--- src/rtl/vedic_pkg.sv ---
// Shared types, default sizing and column-range helpers for the sequenced
// Urdhva-Tiryagbhyam multiplier.
//   state_t      : controller states
//   NDIG/NCOL/COLW: digit count, column count and column-index width at the
//                  default 64-bit operand / 8-bit digit configuration
//   col_first/col_last : first and last digit index i contributing to column k
package vedic_pkg;

  typedef enum logic [1:0] {
    IDLE = 2'd0,
    RUN  = 2'd1,
    DONE = 2'd2
  } state_t;

  localparam int WIDTH_DEF = 64;
  localparam int DIGIT_DEF = 8;
  localparam int NDIG      = WIDTH_DEF / DIGIT_DEF;
  localparam int NCOL      = 2 * NDIG - 1;
  localparam int COLW      = $clog2(NCOL);

  // Column k collects every pair (i, j) with i + j = k and both inside 0..ndig-1.
  function automatic int col_first(input int k, input int ndig);
    return (k > ndig - 1) ? (k - ndig + 1) : 0;
  endfunction

  function automatic int col_last(input int k, input int ndig);
    return (k < ndig - 1) ? k : (ndig - 1);
  endfunction

endpackage

--- src/rtl/vedic_digit_mult.sv ---
// Combinational DIGIT x DIGIT unsigned multiplier: the single shared
// partial-product resource scheduled by vedic_mult_sequencer. Kept as its own
// module so a vedic digit tree can be dropped in without touching the controller.
//   a_i, b_i : DIGIT-bit unsigned digits
//   p_o      : 2*DIGIT-bit product
module vedic_digit_mult #(
  parameter int DIGIT = 8
) (
  input  logic [DIGIT-1:0]   a_i,
  input  logic [DIGIT-1:0]   b_i,
  output logic [2*DIGIT-1:0] p_o
);

  assign p_o = {{DIGIT{1'b0}}, a_i} * {{DIGIT{1'b0}}, b_i};

endmodule

--- src/rtl/vedic_mult_sequencer.sv ---
// Multi-cycle WIDTH x WIDTH unsigned multiplier. One digit-pair product is
// formed per cycle, walking the Urdhva columns k = 0..2*NDIG-2 and, inside each
// column, i = col_first(k)..col_last(k) with j = k - i. Each partial product is
// shifted by DIGIT*k and added into a 2*WIDTH accumulator, which cannot overflow
// because the running sum never exceeds A*B.
//   clk, rst            : clock, asynchronous active-high reset
//   in_valid / in_ready : operand handshake (A, B captured on acceptance)
//   out_valid/out_ready : result handshake, PRODUCT held while out_valid
//   busy                : high while running or holding a result
//   col_idx             : column being processed (0 when not running)
//
// state | meaning
// IDLE  | waiting for operands, in_ready=1
// RUN   | one digit-pair product accumulated per cycle, NDIG*NDIG cycles
// DONE  | PRODUCT presented with out_valid=1 until out_ready
module vedic_mult_sequencer
  import vedic_pkg::*;
#(
  parameter int WIDTH = 64,   // must be a multiple of DIGIT
  parameter int DIGIT = 8
) (
  input  logic                                    clk,
  input  logic                                    rst,
  input  logic                                    in_valid,
  output logic                                    in_ready,
  input  logic [WIDTH-1:0]                        A,
  input  logic [WIDTH-1:0]                        B,
  output logic                                    out_valid,
  input  logic                                    out_ready,
  output logic [2*WIDTH-1:0]                      PRODUCT,
  output logic                                    busy,
  output logic [$clog2(2*(WIDTH/DIGIT)-1)-1:0]    col_idx
);

  localparam int N_DIG = WIDTH / DIGIT;
  localparam int N_COL = 2 * N_DIG - 1;
  localparam int CW    = $clog2(N_COL);
  localparam int IW    = (N_DIG > 1) ? $clog2(N_DIG) : 1;

  state_t               state_q;
  logic [WIDTH-1:0]     a_q, b_q;
  logic [2*WIDTH-1:0]   acc_q, acc_d;
  logic [CW-1:0]        k_q, k_d;
  logic [IW-1:0]        i_q, i_d;
  logic                 in_ready_q, out_valid_q, busy_q;
  logic [DIGIT-1:0]     a_dig, b_dig;
  logic [2*DIGIT-1:0]   pp;
  logic                 col_end, last_pair;
  int                   j;

  vedic_digit_mult #(.DIGIT(DIGIT)) u_digit_mult (
    .a_i (a_dig),
    .b_i (b_dig),
    .p_o (pp)
  );

  always_comb begin
    j         = int'(k_q) - int'(i_q);
    a_dig     = a_q[int'(i_q)*DIGIT +: DIGIT];
    b_dig     = b_q[j*DIGIT +: DIGIT];
    acc_d     = acc_q + ({{(2*WIDTH-2*DIGIT){1'b0}}, pp} << (DIGIT * int'(k_q)));
    col_end   = (int'(i_q) == col_last(int'(k_q), N_DIG));
    last_pair = col_end && (int'(k_q) == N_COL - 1);
    k_d       = k_q;
    i_d       = i_q + IW'(1);
    if (col_end) begin
      k_d = k_q + CW'(1);
      i_d = IW'(col_first(int'(k_q) + 1, N_DIG));
    end
  end

  always_ff @(posedge clk or posedge rst) begin
    if (rst) begin
      state_q     <= IDLE;
      a_q         <= '0;
      b_q         <= '0;
      acc_q       <= '0;
      k_q         <= '0;
      i_q         <= '0;
      in_ready_q  <= 1'b1;
      out_valid_q <= 1'b0;
      busy_q      <= 1'b0;
    end else begin
      case (state_q)
        IDLE: begin
          if (in_valid && in_ready_q) begin
            a_q        <= A;
            b_q        <= B;
            acc_q      <= '0;
            k_q        <= '0;
            i_q        <= '0;
            in_ready_q <= 1'b0;
            busy_q     <= 1'b1;
            state_q    <= RUN;
          end
        end
        RUN: begin
          acc_q <= acc_d;
          if (last_pair) begin
            // k returns to 0 so col_idx reads 0 outside RUN
            k_q         <= '0;
            i_q         <= '0;
            out_valid_q <= 1'b1;
            state_q     <= DONE;
          end else begin
            k_q <= k_d;
            i_q <= i_d;
          end
        end
        DONE: begin
          if (out_ready) begin
            out_valid_q <= 1'b0;
            busy_q      <= 1'b0;
            in_ready_q  <= 1'b1;
            state_q     <= IDLE;
          end
        end
        default: state_q <= IDLE;
      endcase
    end
  end

  assign in_ready  = in_ready_q;
  assign out_valid = out_valid_q;
  assign busy      = busy_q;
  assign PRODUCT   = acc_q;
  assign col_idx   = k_q;

endmodule

--- config.mk ---
export PLATFORM = ihp-sg13g2
export DESIGN_NAME = vedic_mult_sequencer
export DESIGN_NICKNAME = d
export VERILOG_FILES = /design/src/rtl/vedic_pkg.sv /design/src/rtl/vedic_digit_mult.sv /design/src/rtl/vedic_mult_sequencer.sv
export SDC_FILE = /design/constraint.sdc
export NUM_CORES = 1
export LEC_CHECK = 0
export BUFFER_PORTS_ARGS = -buffer_cell sg13g2_buf_2
export CAP_MARGIN = 10
export CORE_ASPECT_RATIO = 1.1
export CORE_MARGIN = 20
export CORE_UTILIZATION = 40
export CTS_BUF_LIST = sg13g2_buf_4 sg13g2_buf_8 sg13g2_buf_16
export CTS_CLUSTER_SIZE = 6
export DETAILED_ROUTE_END_ITERATION = 12
export PLACE_DENSITY_LB_ADDON = 0.15
export SLEW_MARGIN = 15
export SYNTH_ARGS = -nofsm -noshare
export SYNTH_HDL_FRONTEND = slang
export SYNTH_HIERARCHICAL = 1
export SYNTH_SLANG_ARGS = --single-unit
export TNS_END_PERCENT = 5
--- constraint.sdc ---
create_clock -name clk -period 8.4 [get_ports clk]
set_input_delay 2.52 -clock clk [delete_from_list [all_inputs] [get_ports clk]]
set_output_delay 2.52 -clock clk [all_outputs]
set_load 0.01 [all_outputs]
==> run_results.csv, run 1 <==
group,metric,value,unit
place,dpl_worst_slack,0.553,ns
cells_and_area,fill_cells,9469,
setup_path,arrival,7.99,ns
route,drtIter0Drc,2672,
logic_synthesis,yosys.area_share.simple,28.7,%
route,drtPass1Iterations,5,
logic_synthesis,synth_xor_area_share,6.81,%
route,final_antenna_net_count,0,
timing,tightest_slew,0.710,ns
timing,hold_ws,0.291,ns
cells_and_area,seqCellArea,13100,um2
logic_synthesis,synth_compound_area_share,21.7,%
timing,setup_ws,0.576,ns
logic_synthesis,synthDistinctLibCells,42,
pwr,power_density,54.7,nW/um2
route,drc,0,
clocking,cts_sinks,268,
logic_synthesis,ys_ff_latch,268,
floorplanning,boundaryPins,267,
cells_and_area,final_common_cell,"o21ai_1",
floorplanning,core-area,144000,um2
min_path,hold_class,"flip-flop to flip-flop",
timing,drv_fanout,0,
timing,slew_viol_final,0,
setup_path,crit_type,"flip-flop to flip-flop",
global_route,antenna_found_initial,0,
floorplanning,rows,105,
cells_and_area,synthToLayoutAreaGrowth,2.96,%
logic_synthesis,synth_comb_area_leader,"simple AND/OR/NAND/NOR gates",
route,num_vias,34295,
place,routabilityCongestion,0.567,
pwr,seqPwrFrac,51.7,%
place,portBuffers,266,
pwr,p_int,2.72,mW
global_route,grt-ovfl-total,0,
setup_path,rrSetupSlack,0.58,ns
global_route,grtUsageTotal,12.5,%
job,maxCapViolCount,0,
logic_synthesis,avgSynthCellArea,12.4,um2
floorplanning,die_h,441,um
global_route,grt_max_degree,9,
setup_path,cp-end-kind,"flip-flop",
timing,finalCritPeriodShare,93.1,%
floorplanning,die_width,404,um
timing,skew,0.0185,ns
pwr,p_switching,0.565,mW
route,wl,178000,um
timing,max_clock_freq,0.128,GHz
pwr,p_leak,5490,nW
setup_path,cp_max_fo,8,
setup_path,rr_worst_depth,42,
cells_and_area,num-nets-final,5008,
global_route,grt_pass1_wl,256000,um
min_path,hold_depth,1,
logic_synthesis,yosysSeqAreaShare,22.5,%
setup_path,cp.required,8.57,ns
logic_synthesis,syn_area,58400,um2
clocking,worstSkewPairLatency,0.30,ns
place,post-dp-hpwl,149000,um
clocking,cts.htree.levels,3,
setup_path,crit_top_cell,"xnor2_1",
cells_and_area,layout_common_cells,"o21ai_1 (576), nand2_1 (522), buf_1 (455)",
logic_synthesis,ys_warn_count,4,
floorplanning,die-area,178000,um2
floorplanning,start_util,40.5,%
clocking,cts_buffer_depth,3,
timing,slew_headroom,71.7,%
timing,hold_viol_final,0,
cells_and_area,drive_gt1_share,7.91,%
timing,min_period,7.82,ns
min_path,hold_end,"PRODUCT[27]",
setup_path,worstReg2RegStart,"col_idx[1]",
global_route,grt_pass1_vias,32879,
clocking,cts_tree,"done",
pwr,peakVddDrop,0.00309,V
min_path,hold_start,"PRODUCT[27]",
clocking,cts_made_buffers,54,
cells_and_area,multi_input_area,37500,um2
logic_synthesis,synth-main-ff-cell,"dfrbpq_1",
setup_path,worst_r2r_endpoint,"PRODUCT[73]",
timing,setup_violations,0,
setup_path,cp_slowest_cell,"a221oi_1",
setup_path,crit_path_max_incr_delay,0.47,ns
clocking,clock-root-buffer,"buf_16",
route,wire_per_inst,36.4,um
pwr,swShare,17.2,%
pwr,clockPowerShare,45.2,%
timing,rsz0062_at_grt,"yes",
route,vias_per_cell,7.02,
pwr,pwr-share-comb,3.2,%
outcome,status,"completed",
clocking,cts.clk_slew.worst_paths,0.03,ns
logic_synthesis,syn_inst,4713,
floorplanning,taps,0,
logic_synthesis,synthMuxAreaShare,7.09,%
logic_synthesis,syn_nets,4845,
setup_path,crit_path_start_kind,"flip-flop",
cells_and_area,final_core_util,41.6,%
setup_path,crit_start,"col_idx[1]",
[power groups by stage]
stage	Sequential (mW)	Combinational, mW	Clock [mW]
global route	1.70	0.113	1.54
detailed placement	1.71	0.103	0
floorplan	1.73	0.0658	0
finish	1.70	0.104	1.49
global placement	1.71	0.103	0
CTS	1.70	0.103	1.48
[layout make-up]
| class | count | share of cell area (%) |
|---|---|---|
| clock inverter | 2 | 0.0181 |
| timing repair buffer | 728 | 9.62 |
| multi-input combinational | 3625 | 62.4 |
| antenna | 3 | 0.0272 |
| inverter | 199 | 1.81 |
| clock buffer | 57 | 4.30 |
| sequential | 268 | 21.8 |
[registers in the layout, indices dropped and copies added, names as in the netlist]
signal	cells
b_q	64
state_q	2
a_q	64
out_valid	1
busy	1
col_idx	4
in_ready	1
PRODUCT	128
i_q	3
[through the flow]
stage	cell area [um2]	std cells	power (mW)	TNS [ns]
after detailed placement	57500	4818	1.81	0
after floorplan	58400	4713	1.79	0
final	60100	4882	3.29	0
after global placement	57500	4818	1.81	0
after CTS	60100	4877	3.28	0
after global routing	60100	4879	3.35	-0.131
[worst max path at each step]
stage	slack (ns)	endpoint	cells after the start
3_5_place_dp	0.55	PRODUCT[73]	41
3_3_place_gp	0.73	PRODUCT[73]	41
6_report	0.58	PRODUCT[73]	42
2_1_floorplan	1.15	PRODUCT[0]	1
4_1_cts	0.49	PRODUCT[73]	41
5_1_grt	-0.11	PRODUCT[73]	42
[per-layer routing]
metal | up-vias | routed length (um) | track usage, %
Metal3 | 1295 | 83800 | 21.3
Metal5 | - | 294 | 0
Metal1 | 16677 | - | -
Metal2 | 16301 | 82800 | 28.9
Metal4 | 22 | 10900 | 0.620
[synthesized netlist by cell type (89+ instances only)]
cell | instances | area (um2)
buf_1 | 326 | 2370
and2_1 | 135 | 1220
dfrbpq_1 | 268 | 13100
nor3_1 | 112 | 1020
nand3_1 | 204 | 1850
nand2_1 | 522 | 3790
mux2_1 | 159 | 2880
buf_2 | 139 | 1260
a22oi_1 | 124 | 1350
a21oi_1 | 358 | 3250
o21ai_1 | 576 | 5230
a21o_1 | 130 | 1650
nor2_1 | 341 | 2470
inv_1 | 197 | 1070
buf_4 | 91 | 1320
nand2b_1 | 93 | 844
xnor2_1 | 223 | 3240
nand3b_1 | 89 | 1130
[critical path: cells and delay by family, from the launching register on]
family	cells	cell delay [ns]
compound gates	15	2.72
simple gates	13	1.83
xor+xnor	7	1.56
buf+inv	4	0.78
mux	3	0.53
flops	1	0.25
[cell families after synthesis]
logic type,Yosys count
AND/OR/NAND/NOR,1888
AO/OA/AOI/OAI,1270
buffers and inverters,820
XOR/XNOR,274
flip-flops,268
multiplexers,193
[what timing repair did]
action,CTS,global route
endpoints found under the setup margin,0,21
gates resized for setup,0,2
hold buffers,0,0
setup buffers,0,2
Note: power is estimated with default switching activity, not from simulation.
==> run 2, diff against run 1 <==
--- a/config.mk
+++ b/config.mk
@@ -13,7 +13,9 @@
 export CTS_BUF_LIST = sg13g2_buf_4 sg13g2_buf_8 sg13g2_buf_16
 export CTS_CLUSTER_SIZE = 6
 export DETAILED_ROUTE_END_ITERATION = 12
+export GPL_TIMING_DRIVEN = 1
 export PLACE_DENSITY_LB_ADDON = 0.15
+export REMOVE_ABC_BUFFERS = 1
 export SLEW_MARGIN = 15
 export SYNTH_ARGS = -nofsm -noshare
 export SYNTH_HDL_FRONTEND = slang
==> run 2 against run 1 <==
Net effect: die area unchanged; worst hold slack better by 0.0055 ns; cell count grew 0.78%; sequential share of layout area shrank 0.11 points; via count increased by 2.1%; critical endpoint is now PRODUCT[74]; global-route usage is 0.093 points lower.
==> run_results.csv, run 2 (same netlist as run 1, synthesis figures left out) <==
group,metric,value,unit
pwr,pwr-share-comb,3.1,%
cells_and_area,diodes,0,
place,portBuffers,266,
route,num_vias,35017,
floorplanning,die_width,404,um
floorplanning,boundaryPins,267,
timing,slew_headroom,65.9,%
clocking,cts_tree,"done",
pwr,seqPwrFrac,51.7,%
timing,drv_fanout,0,
global_route,grt_max_degree,9,
route,drc,0,
timing,rsz0062_at_grt,"yes",
clocking,cts_hold_buf,0,
setup_path,arrival,8.03,ns
cells_and_area,num-nets-final,5050,
floorplanning,taps,0,
min_path,hold_class,"flip-flop to flip-flop",
pwr,peakVddDrop,0.00390,V
setup_path,crit_path_max_incr_delay,0.35,ns
cells_and_area,largest_reg_flops,128,
clocking,cts_sinks,268,
floorplanning,die-area,178000,um2
pwr,p_int,2.72,mW
route,final_antenna_net_count,0,
clocking,cts.htree.levels,3,
global_route,antenna_found_initial,1,
setup_path,cp.required,8.55,ns
timing,slew_viol_final,0,
clocking,cts_buffer_depth,3,
pwr,clockPowerShare,45.2,%
setup_path,cp_max_fo,7,
place,dp.cells,4856,
place,routabilityCongestion,0.570,
cells_and_area,final_common_cell,"o21ai_1",
cells_and_area,drive_gt1_share,8.03,%
pwr,power_density,54.3,nW/um2
route,drtPass1Iterations,5,
setup_path,crit_type,"flip-flop to flip-flop",
floorplanning,core-area,144000,um2
timing,finalCritPeriodShare,93.7,%
timing,hold_viol_final,0,
timing,setup_violations,0,
clocking,worstSkewPairLatency,0.31,ns
global_route,grtUsageTotal,12.4,%
setup_path,crit_path_start_kind,"flip-flop",
route,drtIter0Drc,2674,
timing,max_clock_freq,0.127,GHz
pwr,swShare,17.0,%
clocking,cts_made_buffers,54,
setup_path,cp-end-kind,"flip-flop",
floorplanning,rows,105,
cells_and_area,layout_common_cells,"o21ai_1 (576), nand2_1 (522), buf_1 (491)",
cells_and_area,synthToLayoutAreaGrowth,3.48,%
timing,hold_ws,0.296,ns
floorplanning,die_h,441,um
outcome,status,"completed",
pwr,p_switching,0.558,mW
timing,tns,0,ns
timing,skew,0.0236,ns
timing,tightest_slew,0.854,ns
job,maxCapViolCount,0,
place,post-dp-hpwl,148000,um
global_route,grt_pass1_vias,33132,
clocking,cts.clk_slew.worst_paths,0.02,ns
route,wl,178000,um
pwr,p_leak,5470,nW
clocking,clock-root-buffer,"buf_16",
cells_and_area,final_cells,4920,
timing,min_period,7.87,ns
route,vias_per_cell,7.12,
global_route,grt-ovfl-total,0,
floorplanning,start_util,40.5,%
global_route,grt_pass1_wl,254000,um
route,wire_per_inst,36.1,um
setup_path,cp_slowest_cell,"a21oi_1",
[run 2: cell types whose count changed in the layout (fill, tap and decap cells not counted), sizes merged]
| cell | before | now |
|---|---|---|
| buf | 785 | 827 |
| antennanp | 3 | 0 |
| inv | 201 | 200 |
[run 2: power by group through the flow]
stage,sequential [mW],combinational (mW),clock [mW]
6_report,1.70,0.100,1.48
3_5_place_dp,1.71,0.101,0
4_1_cts,1.70,0.101,1.49
2_1_floorplan,1.73,0.0493,0
3_3_place_gp,1.71,0.101,0
5_1_grt,1.70,0.110,1.55
[run 2: cell type report]
class / count / area [um2]
clock inverter: 1 / 7.26
fill: 9438 / 84000
timing repair buffer: 770 / 6090
sequential: 268 / 13100
multi-input combinational: 3625 / 37500
clock buffer: 57 / 2590
inverter: 199 / 1090
[run 2: through the flow]
stage	area (um2)	setup WS, ns	power (mW)	utilization (%)
floorplan	51700	-0.346	1.78	-
global placement	57800	0.701	1.81	40.0
detailed placement	57800	0.530	1.81	40.0
CTS	60400	0.503	3.29	41.8
global route	60400	-0.0661	3.35	41.9
finish	60400	0.526	3.28	41.9
[run 2: timing repair]
action	CTS	global route
endpoints found under the setup margin	0	17
gates resized for setup	0	4
setup buffers	0	6
[run 2: critical path, delay by kind of cell (launching register included)]
family,cells,cell delay [ns]
buffers and inverters,5,0.86
multiplexers,2,0.45
AO/OA/AOI/OAI,12,2.19
XOR/XNOR,5,0.98
flip-flops,1,0.23
AND/OR/NAND/NOR,17,3.00
[run 2: final timing paths]
path,startpoint,cells past startpoint,slack [ns],to
min,out_valid,2,0.30,out_valid
min in group asynchronous,rst,2,2.57,PRODUCT[102]
max,i_q[1],41,0.53,PRODUCT[74]
min reg2reg,out_valid,2,0.30,out_valid
max in group asynchronous,rst,7,4.53,PRODUCT[79]
max reg2reg,i_q[1],41,0.53,PRODUCT[74]
[run 2: per-layer routing]
layer | vias up | routed length, um | GRT usage, %
Metal5 | - | 501 | 0.0209
Metal1 | 16777 | - | -
Metal3 | 1621 | 79900 | 20.1
Metal4 | 55 | 13600 | 0.892
Metal2 | 16564 | 83800 | 29.7
==> run 3, diff against run 2 <==
--- a/config.mk
+++ b/config.mk
@@ -5,7 +5,7 @@
 export SDC_FILE = /design/constraint.sdc
 export NUM_CORES = 1
 export LEC_CHECK = 0
-export BUFFER_PORTS_ARGS = -buffer_cell sg13g2_buf_2
+export BUFFER_PORTS_ARGS = -buffer_cell sg13g2_buf_1
 export CAP_MARGIN = 10
 export CORE_ASPECT_RATIO = 1.1
 export CORE_MARGIN = 20
==> run 3 against run 2 <==
Net effect: worst hold slack worse by 0.0029 ns; global-route usage is 0.083 points higher; clock power hardly changed; non-clock buffer count is 1 lower; register-to-register slack better by 0.12 ns; worst setup slack better by 0.12 ns; largest power group unchanged; largest cell class unchanged.
==> run_results.csv, run 3 (same netlist as run 1, synthesis figures left out) <==
group,metric,value,unit
cells_and_area,fill_cells,9431,
clocking,worstSkewPairLatency,0.31,ns
setup_path,arrival,7.92,ns
clocking,cts_hold_buf,0,
global_route,grt_max_degree,9,
floorplanning,start_util,40.5,%
floorplanning,rows,105,
timing,setup_violations,0,
setup_path,crit_top_cell,"buf_1",
route,drc,0,
timing,hold_viol_final,0,
route,drtIter0Drc,2766,
floorplanning,boundaryPins,267,
timing,drv_fanout,0,
cells_and_area,final_common_cell,"buf_1",
pwr,pwr-share-comb,2.9,%
cells_and_area,drive_gt1_share,2.76,%
clocking,clock-root-buffer,"buf_16",
clocking,cts_made_buffers,54,
cells_and_area,largest_reg_flops,128,
global_route,use_metal3,20.1,%
min_path,hold_class,"flip-flop to flip-flop",
pwr,power_density,54.5,nW/um2
route,vias_per_cell,7.13,
place,routabilityCongestion,0.592,
timing,tns,0,ns
route,num_vias,35068,
global_route,grt_pass1_wl,256000,um
cells_and_area,layout_common_cells,"buf_1 (751), o21ai_1 (576), nand2_1 (522)",
floorplanning,core-area,144000,um2
setup_path,cp_num_buf_inv,6,
pwr,clockPowerShare,45.2,%
setup_path,crit_type,"flip-flop to flip-flop",
timing,tightest_slew,1.05,ns
pwr,seqPwrFrac,52.0,%
job,maxCapViolCount,0,
setup_path,cp.depth,39,
pwr,p_leak,5490,nW
setup_path,cp.required,8.57,ns
clocking,cts_tree,"done",
setup_path,crit_path_start_kind,"flip-flop",
setup_path,cp-end-kind,"flip-flop",
timing,skew,0.0278,ns
cells_and_area,diodes,0,
clocking,cts_sinks,268,
floorplanning,die_width,404,um
setup_path,critPathTopFamily,"compound AO/OA/AOI/OAI gates",
setup_path,worstReg2RegStart,"i_q[0]",
setup_path,cp_slowest_cell,"nor4_2",
pwr,swShare,16.9,%
floorplanning,die_h,441,um
floorplanning,taps,0,
place,dpl_worst_slack,0.628,ns
pwr,p_switching,0.551,mW
setup_path,cp_max_fo,8,
global_route,grt_most_used_layer,"Metal2",
global_route,grt_pass1_vias,33169,
clocking,cts.clk_slew.worst_paths,0.02,ns
setup_path,rr_worst_depth,39,
timing,slew_viol_final,0,
timing,rsz0062_at_grt,"yes",
pwr,peakVddDrop,0.00346,V
cells_and_area,num-nets-final,5049,
clocking,cts_buffer_depth,3,
timing,max_clock_freq,0.129,GHz
timing,finalCritPeriodShare,92.3,%
timing,slew_headroom,58.0,%
min_path,hold_start,"out_valid",
setup_path,crit_path_max_incr_delay,0.35,ns
global_route,grt-ovfl-total,0,
pwr,p_int,2.71,mW
outcome,status,"completed",
global_route,metal2_usage,30.1,%
route,drtPass1Iterations,5,
place,portBuffers,266,
route,wire_per_inst,36.2,um
cells_and_area,synthToLayoutAreaGrowth,2.70,%
min_path,hold_depth,2,
floorplanning,die-area,178000,um2
cells_and_area,seqCellArea,13100,um2
cells_and_area,multi_input_area,37600,um2
global_route,antenna_found_initial,0,
timing,setup_ws,0.643,ns
setup_path,crit_start,"i_q[0]",
timing,hold_ws,0.293,ns
route,final_antenna_net_count,0,
timing,min_period,7.76,ns
place,post-dp-hpwl,149000,um
route,wl,178000,um
global_route,grtUsageTotal,12.5,%
clocking,cts.htree.levels,3,
global_route,grtUsagemetal4,0.930,%
==> run 3: cell types whose count changed in the layout (fill, tap and decap cells not counted), sizes merged <==
cell and change:
buf -1
==> run 3: worst min-delay path: stages (launching register included) <==
cell	delay [ns]
dfrbpq_1	0.18
nand2_1	0.04
nand2_1	0.04
==> run 3: power groups by stage <==
| stage | logic [mW] | registers [mW] | clock network (mW) |
|---|---|---|---|
| after floorplan | 0.0493 | 1.73 | 0 |
| after global placement | 0.0945 | 1.71 | 0 |
| after detailed placement | 0.0945 | 1.71 | 0 |
| after CTS | 0.0944 | 1.70 | 1.48 |
| after global routing | 0.103 | 1.70 | 1.53 |
| final | 0.0941 | 1.70 | 1.48 |
==> run 3: routing by layer <==
metal	wire length (um)	share of wire, %
Metal2	83700	47
Metal3	80000	45
Metal4	14200	8.0
Metal5	266	0.15
==> run 3: path summary, 6_finish.rpt <==
check,endpoint,slack (ns)
setup / recovery,PRODUCT[116],0.64
min in group asynchronous,PRODUCT[30],2.64
hold / removal,out_valid,0.29
hold reg to reg,out_valid,0.29
setup reg to reg,PRODUCT[116],0.64
max in group asynchronous,b_q[59],4.33
==> run 3: layout make-up <==
class,instances,share of cell area [%]
clock buffer,57,4.31
clock inverter,1,0.0121
inverter,199,1.81
multi-input combinational,3625,62.6
sequential,268,21.9
timing repair buffer,769,9.38
==> run 3: repair_timing <==
item                       4_1_cts  5_1_grt
hold endpoints to repair         0        0
setup endpoints to repair        0       14
gates resized for setup          0        7
setup buffers                    0        5
==> run 3: per-stage QoR <==
step	area (um2)	utilization (%)	total power, mW	std cells
floorplan	51700	-	1.78	4092
global placement	57300	39.7	1.80	4856
detailed placement	57300	39.7	1.80	4856
finish	60000	41.5	3.27	4919
global route	60000	41.5	3.34	4919
CTS	59900	41.5	3.27	4914
